File: src/rtl/pagerank_weight_gen.sv
// Out-degree and reciprocal-weight generator for the PageRank iteration core.
// Define PAGERANK_SELF_LOOP_MASK_EN to exclude diagonal (self-loop) edges from the out-degree.
module pagerank_weight_gen #(
  parameter int N     = 4,
  parameter int WIDTH = 16
) (
  input  logic               clk,
  input  logic               reset,
  input  logic               start,
  input  logic [N*N-1:0]     adjacency,
  output logic [N*WIDTH-1:0] weights,
  output logic [N-1:0]       dangling,
  output logic               busy,
  output logic               done,
  output logic               weights_valid
);

  localparam int DEG_W = $clog2(N + 1);
  localparam int REM_W = WIDTH + DEG_W + 1;
  localparam int K_W   = (N > 1) ? $clog2(N) : 1;
  localparam int IT_W  = (WIDTH > 1) ? $clog2(WIDTH) : 1;
  localparam int IDX_W = (N > 1) ? $clog2(N * N) : 1;

  typedef enum logic [1:0] {
    S_IDLE,
    S_DEG,
    S_DIV,
    S_DONE
  } state_t;

  state_t state, state_next;

  logic [N*N-1:0]   adj_copy;
  logic [K_W-1:0]   k_idx;
  logic [IT_W-1:0]  iter;
  logic [DEG_W-1:0] divisor;
  logic [DEG_W-1:0] deg;
  logic [REM_W-1:0] rem;
  logic [REM_W-1:0] dsh;
  logic [REM_W-1:0] trial;
  logic             trial_ok;
  logic [WIDTH-1:0] quot;
  logic [WIDTH-1:0] quot_final;
  logic [WIDTH-1:0] weight_k;
  logic             last_iter;
  logic             last_node;
  logic [WIDTH-1:0] w_arr [N];

  // Out-degree of node k: popcount of column k of the captured matrix.
  always_comb begin
    logic [IDX_W-1:0] bit_idx;
    deg = '0;
    for (int unsigned j = 0; j < N; j++) begin
      bit_idx = IDX_W'(j * N) + IDX_W'(k_idx);
`ifdef PAGERANK_SELF_LOOP_MASK_EN
      if (K_W'(j) != k_idx) begin
        deg = deg + DEG_W'(adj_copy[bit_idx]);
      end
`else
      deg = deg + DEG_W'(adj_copy[bit_idx]);
`endif
    end
  end

  // Restoring division of 2^WIDTH by deg, using a divisor pre-shifted to the current quotient bit.
  always_comb begin
    trial      = rem - dsh;
    trial_ok   = (rem >= dsh);
    quot_final = {quot[WIDTH-2:0], trial_ok};
    last_iter  = (iter == IT_W'(WIDTH - 1));
    last_node  = (k_idx == K_W'(N - 1));
    if (divisor == '0) begin
      weight_k = '0;
    end else if (divisor == DEG_W'(1)) begin
      weight_k = '1;
    end else begin
      weight_k = quot_final;
    end
  end

  always_comb begin
    state_next = state;
    busy       = 1'b0;
    done       = 1'b0;
    unique case (state)
      S_IDLE: begin
        if (start) begin
          state_next = S_DEG;
        end
      end
      S_DEG: begin
        busy       = 1'b1;
        state_next = S_DIV;
      end
      S_DIV: begin
        busy = 1'b1;
        if (last_iter) begin
          state_next = last_node ? S_DONE : S_DEG;
        end
      end
      S_DONE: begin
        done       = 1'b1;
        state_next = S_IDLE;
      end
      default: state_next = S_IDLE;
    endcase
  end

  always_ff @(posedge clk) begin
    if (!reset) begin
      state <= S_IDLE;
    end else begin
      state <= state_next;
    end
  end

  always_ff @(posedge clk) begin
    if (!reset) begin
      adj_copy      <= '0;
      k_idx         <= '0;
      iter          <= '0;
      divisor       <= '0;
      rem           <= '0;
      dsh           <= '0;
      quot          <= '0;
      dangling      <= '0;
      weights_valid <= 1'b0;
      for (int unsigned i = 0; i < N; i++) begin
        w_arr[i] <= '0;
      end
    end else begin
      unique case (state)
        S_IDLE: begin
          if (start) begin
            adj_copy      <= adjacency;
            weights_valid <= 1'b0;
            k_idx         <= '0;
          end
        end
        S_DEG: begin
          divisor <= deg;
          rem     <= REM_W'(1) << WIDTH;
          dsh     <= REM_W'(deg) << (WIDTH - 1);
          quot    <= '0;
          iter    <= '0;
        end
        S_DIV: begin
          if (trial_ok) begin
            rem <= trial;
          end
          dsh  <= dsh >> 1;
          quot <= quot_final;
          iter <= iter + IT_W'(1);
          if (last_iter) begin
            w_arr[k_idx]    <= weight_k;
            dangling[k_idx] <= (divisor == '0);
            if (last_node) begin
              weights_valid <= 1'b1;
            end else begin
              k_idx <= k_idx + K_W'(1);
            end
          end
        end
        S_DONE: ;
        default: ;
      endcase
    end
  end

  for (genvar g = 0; g < N; g++) begin : g_pack
    assign weights[g*WIDTH +: WIDTH] = w_arr[g];
  end

endmodule
File: config.mk
export PLATFORM = asap7
export DESIGN_NAME = pagerank_weight_gen
export DESIGN_NICKNAME = d
export VERILOG_FILES = /design/src/rtl/pagerank_weight_gen.sv
export SDC_FILE = /design/constraint.sdc
export NUM_CORES = 1
export LEC_CHECK = 0
export ABC_AREA = 1
export ABC_CLOCK_PERIOD_IN_PS = 640
export BUFFER_PORTS_ARGS = -buffer_cell BUFx4_ASAP7_75t_R
export CORE_AREA = 1 1 25.1 13.3
export CORNER = BC
export CTS_BUF_LIST = BUFx8_ASAP7_75t_R BUFx16f_ASAP7_75t_R
export DETAILED_ROUTE_END_ITERATION = 7
export DIE_AREA = 0 0 26.1 14.3
export HOLD_SLACK_MARGIN = 3.0
export PLACE_DENSITY_LB_ADDON = 0.15
export SYNTH_ARGS = -nofsm -noshare
export SYNTH_HDL_FRONTEND = slang
export SYNTH_SLANG_ARGS = --single-unit
File: constraint.sdc
# times in ps, capacitances in fF
create_clock -name clk -period 640 [get_ports clk]
set_clock_uncertainty 15 [all_clocks]
set_input_delay 32 -clock clk [delete_from_list [all_inputs] [get_ports clk]]
set_output_delay 32 -clock clk [all_outputs]
set_load 1 [all_outputs]
==> flow_metrics.py, run 1 <==
metrics = {
    "worst_setup_path": {
        "start_kind": "flip-flop",
        "setup.worst_path.class": "reg -> out",
        "cp_cell_sequence": "INVx1, NOR2x2, NOR2x1, INVx1, BUFx4",
        "critPathArrivalTime_ps": 392,
        "setup.reg_to_reg.worst_slack_ps": 232,
        "worstReg2RegEnd": "w_arr[3][0]$_DFFE_PP_",
        "worst_path_max_delay_cell": "INVx1",
        "critPathRequiredTime_ps": 593,
        "ff2ff_path_depth": 9,
        "timing.rr.start": "state[0]$_SDFFE_PN0P_",
        "critPathCaptureType": "output pin",
        "max_stage_delay_ps": 90,
        "critical_path_peak_fanout": 26,
        "path_common_cell": "INVx1",
    },
    "cells_and_area": {
        "layout.cells.most_common": "INVx1",
        "layout-drive-gt1-share_pct": 30.53,
        "area_growth_pct": 18.10,
        "fin_util_pct": 45.19,
        "n_antenna_cell": 0,
        "fin_nets": 1030,
        "most-common-layout-cells": "INVx1, DFFHQNx1, BUFx4",
    },
    "drt": {
        "routedLengthm2_um": 1307,
        "vias": 7659,
        "routed_wire_length_um": 2400,
        "drt_iter0_drc": 111,
        "detailed_routed_wire_length_on_m4_um": 153,
        "drt_drc_violations_left": 0,
        "routedWlPerCell_um": 2.158,
        "route.antenna.remaining_nets": 0,
        "avgViaCountPerCell": 6.888,
        "m3RoutedLength_um": 881,
        "drt_pass1_iterations": 4,
    },
    "synthesis": {
        "avgSynthCellArea_um2": 0.1262,
        "yosysUniqueCellTypes": 33,
        "synth_compound_area_share_pct": 28.41,
        "synth_comb_area_leader": "compound AO/OA/AOI/OAI gates",
        "synth_xor_area_share_pct": 3.080,
        "syn-instance-count": 885,
        "syn-cell-area_um2": 111.7,
        "yosys.area_share.adder_pct": 0.3654,
        "seq_area_frac_synth_pct": 38.89,
        "post_synthesis_register_bit_count": 149,
        "synth_simple_gate_area_share_pct": 19.58,
        "ys_warnings": 1,
        "ys.flop_type": "DFFHQNx1",
        "synth_async_sr_flop_share_pct": 0,
        "synth_net_count": 906,
    },
    "timing": {
        "period_needed_ps": 439.3,
        "tns_ps": 0,
        "timing.final.hold_violations": 0,
        "timing.final.max_slew_violations": 0,
        "maxSlewHeadroom_pct": 28.30,
        "timing.final.setup_violations": 0,
        "clock.fmax_mhz": 2277,
        "grt_setup_unrepaired": "false",
        "final_min_period_over_clock_period_pct": 68.63,
        "worst-slew-pin-transition_ps": 229.4,
    },
    "clock_network": {
        "cts_num_sinks": 149,
        "post_cts_resize_count": 0,
        "cts-buffers-inserted": 17,
        "cts_tree": "built",
        "insertion_delay_ps": 60,
        "cts_max_path_bufs": 2,
        "clk_pin_slew_ps": 10,
        "cts_root_buf": "BUFx8",
        "h-tree-depth": 4,
    },
    "outcome": {
        "outcome": "finished, final reports clean",
    },
    "grt": {
        "grt_max_degree": 62,
        "gr-usage-m2_pct": 23.54,
        "gr-usage-m4_pct": 2.335,
        "grt-ovfl-total": 0,
        "vias_in_the_first_global_route": 6742,
        "groute.usage.overall_pct": 7.984,
        "m3_grt_util_pct": 11.58,
        "global_route.peak_usage_layer": "M2",
        "wire_length_of_the_first_global_routing_pass_um": 3677,
    },
    "floorplanning": {
        "floorplan.io_pins": 90,
        "die_y_um": 14.30,
        "placementRows": 45,
        "floorplan.initialDensity_pct": 38.26,
        "floorplan.core_area_um2": 292.0,
        "die_w_um": 26.10,
        "die-area_um2": 373.2,
    },
    "placement": {
        "dp_hpwl_um": 1757,
        "count_of_input_and_output_buffers": 89,
        "finalWeightedCongestion": 0.5472,
    },
    "pwr": {
        "leakagePower_uw": 0.08797,
        "cellPowerDensity_nw_per_um2": 7080,
        "vdd_ir_drop_max_mv": 2.393,
        "total_power_uw": 934.2,
    },
    "job": {
        "drv_cap": 0,
    },
    "min_path": {
        "hold_end": "dsh[11]$_SDFFE_PN0P_",
        "hold_path.startpoint": "reset",
        "holdPathStages": 2,
        "worst_hold_path_type": "in -> reg",
    },
}
[cells by family after synthesis]
logic type	Yosys count
compound gates	274
simple gates	223
buf+inv	216
flops	149
xor+xnor	21
fa+ha+maj	2
[worst max-delay path, delay by kind of cell (launching register included)]
kind,cells,cell delay (ps)
simple gates,2,110
buf+inv,3,159
flops,1,52
[repair_timing]
item	4_1_cts	5_1_grt
setup buffers	0	0
endpoints found under the setup margin	0	0
hold buffers	48	0
hold endpoints to repair	16	0
[report_power, final]
part	switching, µW	internal [µW]	total, µW
sequential	4.29	361	365
combinational	60.7	38.9	99.7
clock	178	291	469
total	243	691	934
[worst max-delay path by stage]
stage,end,startpoint,cells past startpoint,slack (ps)
6_report,busy,state[0]$_SDFFE_PN0P_,5,201
5_1_grt,busy,state[0]$_SDFFE_PN0P_,5,185
4_1_cts,busy,state[0]$_SDFFE_PN0P_,5,201
3_5_place_dp,w_arr[3][1]$_DFFE_PP_,state[0]$_SDFFE_PN0P_,9,242
3_3_place_gp,w_arr[3][1]$_DFFE_PP_,state[0]$_SDFFE_PN0P_,9,252
2_1_floorplan,rem[5]$_SDFFE_PN0P_,dsh[0]$_SDFFE_PN0P_,14,362
[flip-flops by register name, summed over array words and instances (netlist names)]
signal / count
dangling: 4
rem: 20
quot: 15
k_idx: 2
dsh: 18
w_arr: 64
state: 2
weights_valid: 1
adj_copy: 16
iter: 4
divisor: 3
[layout make-up]
| class | instances | area, µm² |
|---|---|---|
| clock inverters | 11 | 1.239 |
| fillers | 1441 | 160.0 |
| inverters | 182 | 8.106 |
| clock buffers | 21 | 6.299 |
| repair buffers | 139 | 12.76 |
| well taps | 90 | 2.624 |
| flip-flops and latches | 149 | 43.45 |
| multi-input cells | 520 | 57.46 |
[metrics by stage]
stage,cell area [µm²],hold WS (ps),setup slack (ps),cells
6_report,131.9,6.540,200.7,1112
3_5_place_dp,120.9,21.35,241.8,1032
4_1_cts,131.9,5.438,201.3,1112
5_1_grt,131.9,7.908,184.9,1112
3_3_place_gp,120.9,21.06,252.3,1032
2_1_floorplan,111.7,20.00,362.2,885
[per-layer routing]
metal | vias up | share of wire [%]
M7 | - | 0
M6 | 0 | 0
M5 | 0 | 2.4
M4 | 82 | 6.4
M3 | 315 | 37
M2 | 4176 | 54
M1 | 3086 | -
[cells in the mapped netlist (8+ instances only)]
cell	n	area share, %
NAND2x1	61	4.8
AND2x2	47	3.7
OAI21x1	39	4.1
INVx1	178	7.0
OAI22x1	18	2.3
NOR2x1	67	5.2
BUFx2	31	2.0
XNOR2x2	11	1.6
AND3x1	9	0.70
AO22x1	62	7.3
AOI21x1	49	5.1
DFFHQNx1	149	39
OA211x2	8	0.84
OA21x2	37	3.4
NAND2x2	21	2.7
AO21x1	52	4.1
No activity file was read; power rests on OpenSTA's default activity.
==> run 2: changes to the inputs <==
--- a/config.mk
+++ b/config.mk
@@ -6,7 +6,7 @@
 export NUM_CORES = 1
 export LEC_CHECK = 0
 export ABC_AREA = 1
-export ABC_CLOCK_PERIOD_IN_PS = 640
+export ABC_CLOCK_PERIOD_IN_PS = 380
 export BUFFER_PORTS_ARGS = -buffer_cell BUFx4_ASAP7_75t_R
 export CORE_AREA = 1 1 25.1 13.3
 export CORNER = BC
==> constraint.sdc (replaced) <==
# times in ps, capacitances in fF
create_clock -name clk -period 380 [get_ports clk]
set_clock_uncertainty 15 [all_clocks]
set_input_delay 19 -clock clk [delete_from_list [all_inputs] [get_ports clk]]
set_output_delay 19 -clock clk [all_outputs]
set_load 1 [all_outputs]
==> run 2 against run 1 <==
Effect of this change: clock power increased by 80%; setup slack worse by 170 ps; die area unchanged; final cell count increased by 2.0%; sequential power increased by 68%; sequential share of layout area fell by 0.69 points; combinational power grew 75%; highest routed layer unchanged; critical path type unchanged; count of clock-buffer cells in the layout rose by 1.
==> flow_metrics.py, run 2 (synthesis gave the netlist of run 1 again) <==
metrics = {
    "grt": {
        "groute.usage.overall_pct": 8.101,
        "grt-ovfl-total": 0,
        "grt_max_degree": 62,
        "wire_length_of_the_first_global_routing_pass_um": 3786,
        "vias_in_the_first_global_route": 7130,
    },
    "timing": {
        "hold-worst-slack_ps": 4.269,
        "timing.final.max_slew_violations": 0,
        "tns_ps": 0,
        "timing.final.hold_violations": 0,
        "final_min_period_over_clock_period_pct": 90.87,
        "period_needed_ps": 345.3,
        "timing.final.setup_violations": 0,
        "clock.fmax_mhz": 2896,
        "worst-slew-pin-transition_ps": 140.0,
        "grt_setup_unrepaired": "false",
        "maxSlewHeadroom_pct": 56.26,
    },
    "cells_and_area": {
        "fin_util_pct": 46.16,
        "layout.cells.most_common": "INVx1",
        "largestRegisters": "w_arr x64, rem x20, dsh x18",
        "layout-drive-gt1-share_pct": 31.99,
        "final_cell_area_um2": 134.8,
        "largest_reg_flops": 64,
        "regMostFlops": "w_arr",
        "area_growth_pct": 20.63,
        "post_layout_nonfiller_instances": 1134,
        "most-common-layout-cells": "INVx1, DFFHQNx1, BUFx4",
        "n_antenna_cell": 0,
        "fin_nets": 1052,
    },
    "placement": {
        "dp_hpwl_um": 1731,
        "placed_cells": 1037,
        "detailed_place.area_um2": 121.3,
        "finalWeightedCongestion": 0.5551,
        "count_of_input_and_output_buffers": 89,
    },
    "floorplanning": {
        "die-area_um2": 373.2,
        "die_y_um": 14.30,
        "die_w_um": 26.10,
        "floorplan.core_area_um2": 292.0,
        "floorplan.initialDensity_pct": 38.26,
        "floorplan.io_pins": 90,
        "placementRows": 45,
    },
    "worst_setup_path": {
        "critPathRequiredTime_ps": 346,
        "critical_path_peak_fanout": 25,
        "worst_path_max_delay_cell": "INVx1",
        "critPathCaptureType": "output pin",
        "max_stage_delay_ps": 62,
        "critPathArrivalTime_ps": 311,
        "path_common_cell": "INVx1",
        "start_kind": "flip-flop",
        "cp_cell_sequence": "INVx1, NOR2x2, BUFx3, NOR2x1, INVx1, BUFx4",
        "setup.worst_path.class": "reg -> out",
    },
    "clock_network": {
        "cts_num_sinks": 149,
        "h-tree-depth": 4,
        "insertion_delay_ps": 62,
        "clk_pin_slew_ps": 12,
        "cts-buffers-inserted": 17,
        "cts_max_path_bufs": 2,
        "post-cts-setup-buffer-count": 0,
        "cts_tree": "built",
        "cts_root_buf": "BUFx8",
    },
    "drt": {
        "drt_drc_violations_left": 0,
        "drt_pass1_iterations": 3,
        "routedWlPerCell_um": 2.144,
        "avgViaCountPerCell": 6.943,
        "route.antenna.remaining_nets": 0,
        "vias": 7873,
        "routed_wire_length_um": 2431,
        "drt_iter0_drc": 159,
    },
    "pwr": {
        "leakagePower_uw": 0.08970,
        "vdd_ir_drop_max_mv": 4.931,
        "cellPowerDensity_nw_per_um2": 12110,
    },
    "job": {
        "drv_cap": 0,
    },
    "outcome": {
        "outcome": "finished, final reports clean",
    },
    "min_path": {
        "worst_hold_path_type": "in -> reg",
    },
}
[run 2: cell count changes in the layout (fill, tap and decap cells not counted), moves of 2 or more]
cell and change:
CKINVDCx5p33 +2, BUFx16f +2, BUFx3 +5, BUFx2 +17, INVx2 -2
[run 2: worst paths after layout]
kind                             start                   endpoint  slack (ps)  cells after the start
max              state[0]$_SDFFE_PN0P_                       busy          35                      6
min reg2reg  w_arr[2][0]$_SDFFCE_PN0P_  w_arr[2][0]$_SDFFCE_PN0P_          21                      1
min                              reset       rem[19]$_SDFFE_PN0P_           4                      4
max reg2reg      state[0]$_SDFFE_PN0P_      w_arr[3][2]$_DFFE_PP_          69                      9
[run 2: per-stage QoR]
| stage | power, µW | worst slack (ps) |
|---|---|---|
| after floorplan | 770.3 | 102.2 |
| after global placement | 790.0 | 71.28 |
| after detailed placement | 790.0 | 70.33 |
| after CTS | 1639 | 32.65 |
| after global routing | 1667 | 19.48 |
| final | 1632 | 34.71 |
[run 2: metal layers]
layer | vias up | wire length (µm) | global-route usage, %
M7 | - | 0 | 0
M6 | 0 | 0 | 0
M5 | 0 | 55 | 2.019
M4 | 82 | 162 | 2.408
M3 | 318 | 927 | 12.31
M2 | 4343 | 1285 | 23.32
M1 | 3130 | - | -
[run 2: worst max-delay path, delay by kind of cell (launching register included)]
kind          cells  cell delay, ps
buf+inv           4             163
flops             1              52
simple gates      2              31
[run 2: area by class of cell]
cell class                 instances  area [µm²]
fill                            1451       157.2
tap                               90       2.624
clock buffer                      22       6.765
timing repair buffer             161       14.43
multi-input combinational        520       57.46
sequential                       149       43.45
inverter                         182       8.106
clock inverter                    10       1.925
[run 2: timing repair]
| item | CTS | global route |
|---|---|---|
| hold buffers | 65 | 0 |
| endpoints found under the hold margin | 42 | 0 |
| resized for setup | 0 | 0 |
[run 2: power breakdown]
group          leakage (µW)  internal [µW]  switching (µW)
Combinational        0.0575           70.2             104
Clock               0.00771            529             314
Sequential           0.0245            608            7.33
Total                0.0897           1210             425
==> run 3: changes to the inputs <==
--- a/config.mk
+++ b/config.mk
@@ -13,8 +13,9 @@
 export CTS_BUF_LIST = BUFx8_ASAP7_75t_R BUFx16f_ASAP7_75t_R
 export DETAILED_ROUTE_END_ITERATION = 7
 export DIE_AREA = 0 0 26.1 14.3
-export HOLD_SLACK_MARGIN = 3.0
+export HOLD_SLACK_MARGIN = 10.0
 export PLACE_DENSITY_LB_ADDON = 0.15
+export SLEW_MARGIN = 10
 export SYNTH_ARGS = -nofsm -noshare
 export SYNTH_HDL_FRONTEND = slang
 export SYNTH_SLANG_ARGS = --single-unit
==> run 3 against run 2 <==
Effect of this change: setup slack got worse by 0.60 ps; critical path type unchanged; count of clock-buffer cells in the layout did not move; combinational power increased by 3%; first-iteration DRC count is 7.5% lower; core utilization increased by 0.42 points; register-to-register slack about the same; via count grew 1.9%; sequential power about the same.
==> flow_metrics.py, run 3 (synthesis gave the netlist of run 1 again) <==
metrics = {
    "worst_setup_path": {
        "path_common_cell": "INVx1",
        "max_stage_delay_ps": 62,
        "cp_cell_sequence": "INVx1, NOR2x2, BUFx3, NOR2x1, INVx1, BUFx4",
        "critical_path_buf_inv_count": 4,
        "critPathArrivalTime_ps": 312,
        "setup.worst_path.class": "reg -> out",
        "critPathRequiredTime_ps": 346,
        "start_kind": "flip-flop",
        "critical_path_peak_fanout": 25,
        "critical-path-top-delay-family": "buffers and inverters",
        "worst_path_max_delay_cell": "INVx1",
        "critPathCaptureType": "output pin",
    },
    "drt": {
        "m3RoutedLength_um": 961,
        "drt_iter0_drc": 147,
        "drt_drc_violations_left": 0,
        "routedLengthm2_um": 1307,
        "detailed_routed_wire_length_on_m4_um": 155,
        "routedWlPerCell_um": 2.153,
        "drt_pass1_iterations": 3,
        "route.antenna.remaining_nets": 0,
        "vias": 8021,
        "avgViaCountPerCell": 6.969,
        "routed_wire_length_um": 2478,
    },
    "placement": {
        "dp_hpwl_um": 1731,
        "count_of_input_and_output_buffers": 89,
        "finalWeightedCongestion": 0.5551,
        "place_ws_ps": 70.33,
    },
    "pwr": {
        "vdd_ir_drop_max_mv": 4.936,
        "p_sw_share_pct": 26.08,
        "leakagePower_uw": 0.09044,
        "pwr-share-seq_pct": 37.6,
        "p_sw_uw": 426.8,
        "cellPowerDensity_nw_per_um2": 12030,
        "p_comb_share_pct": 10.9,
        "p_clk_share_pct": 51.5,
        "internal_power_uw": 1210,
    },
    "grt": {
        "vias_in_the_first_global_route": 7263,
        "grt_max_degree": 52,
        "grt-ovfl-total": 0,
        "wire_length_of_the_first_global_routing_pass_um": 3852,
        "groute.usage.overall_pct": 8.254,
    },
    "clock_network": {
        "cts-buffers-inserted": 17,
        "post-cts-setup-buffer-count": 0,
        "clk_pin_slew_ps": 11,
        "cts_num_sinks": 149,
        "cts-hold-fix-buffers": 82,
        "post_cts_resize_count": 0,
        "cts_tree": "built",
        "insertion_delay_ps": 63,
        "cts_max_path_bufs": 2,
        "h-tree-depth": 4,
        "cts_root_buf": "BUFx8",
    },
    "cells_and_area": {
        "largest_reg_flops": 64,
        "sequential_cell_area_um2": 43.45,
        "layout.cells.most_common": "INVx1",
        "most-common-layout-cells": "INVx1, DFFHQNx1, BUFx4",
        "layout-drive-gt1-share_pct": 33.08,
        "multi_input_area_um2": 57.46,
        "n_antenna_cell": 0,
        "area_growth_pct": 21.74,
        "nFillCells": 1455,
        "regMostFlops": "w_arr",
        "fin_nets": 1069,
        "largestRegisters": "w_arr x64, rem x20, dsh x18",
    },
    "floorplanning": {
        "placementRows": 45,
        "die_w_um": 26.10,
        "floorplan.initialDensity_pct": 38.26,
        "die-area_um2": 373.2,
        "floorplan.core_area_um2": 292.0,
        "floorplan.io_pins": 90,
        "die_y_um": 14.30,
    },
    "timing": {
        "clock.fmax_mhz": 2891,
        "worst_slack_ps": 34.11,
        "timing.final.max_slew_violations": 0,
        "grt_setup_unrepaired": "false",
        "period_needed_ps": 345.9,
        "tns_ps": 0,
        "timing.final.hold_violations": 0,
        "timing.final.setup_violations": 0,
        "worst-slew-pin-transition_ps": 139.9,
        "maxSlewHeadroom_pct": 56.28,
        "final_min_period_over_clock_period_pct": 91.02,
    },
    "min_path": {
        "worst_hold_path_type": "in -> reg",
    },
    "job": {
        "drv_cap": 0,
    },
    "outcome": {
        "outcome": "finished, final reports clean",
    },
}
run 3: path summary, 6_finish.rpt:
kind                            depth (start not counted)                      start                        end  slack, ps
worst max register to register                          9      state[0]$_SDFFE_PN0P_      w_arr[3][2]$_DFFE_PP_         69
worst max-delay path                                    6      state[0]$_SDFFE_PN0P_                       busy         34
worst min register to register                          1  w_arr[2][0]$_SDFFCE_PN0P_  w_arr[2][0]$_SDFFCE_PN0P_         21
worst min-delay path                                    4                      reset        dsh[8]$_SDFFE_PN0P_         14
run 3: cell type report:
| cell class | instances | area share, % |
|---|---|---|
| Multi-Input combinational cell | 520 | 42.25 |
| Sequential cell | 149 | 31.95 |
| Timing Repair Buffer | 178 | 11.52 |
| Inverter | 182 | 5.961 |
| Clock buffer | 22 | 4.974 |
| Tap cell | 90 | 1.930 |
| Clock inverter | 10 | 1.415 |
run 3: metrics by stage:
stage / cells / instance area, µm² / power (µW) / hold WS [ps] / utilization [%]
6_report: 1151 / 136.0 / 1637 / 14.15 / 46.58
5_1_grt: 1151 / 136.0 / 1672 / 16.55 / 46.58
4_1_cts: 1151 / 136.0 / 1643 / 11.91 / 46.58
3_5_place_dp: 1037 / 121.3 / 790.0 / 21.30 / 41.56
3_3_place_gp: 1037 / 121.3 / 790.0 / 20.96 / 41.56
2_1_floorplan: 885 / 111.7 / 770.3 / 9.571 / -
run 3: metal layers:
metal	track usage [%]	part of all wire [%]
M2	23.63	53
M3	12.79	39
M4	2.376	6.3
M5	1.954	2.1
M6	0	0
M7	0	0
run 3: tightest hold or removal path: stages:
cell    delay, ps
BUFx2          10
BUFx2          12
BUFx4          30
AND2x2         25
run 3: power by group through the flow:
stage	clock [µW]	sequential (µW)	combinational (µW)
global route	869	615	188
CTS	849	615	179
global placement	0	633	157
floorplan	0	631	140
detailed placement	0	632	158
finish	843	615	179
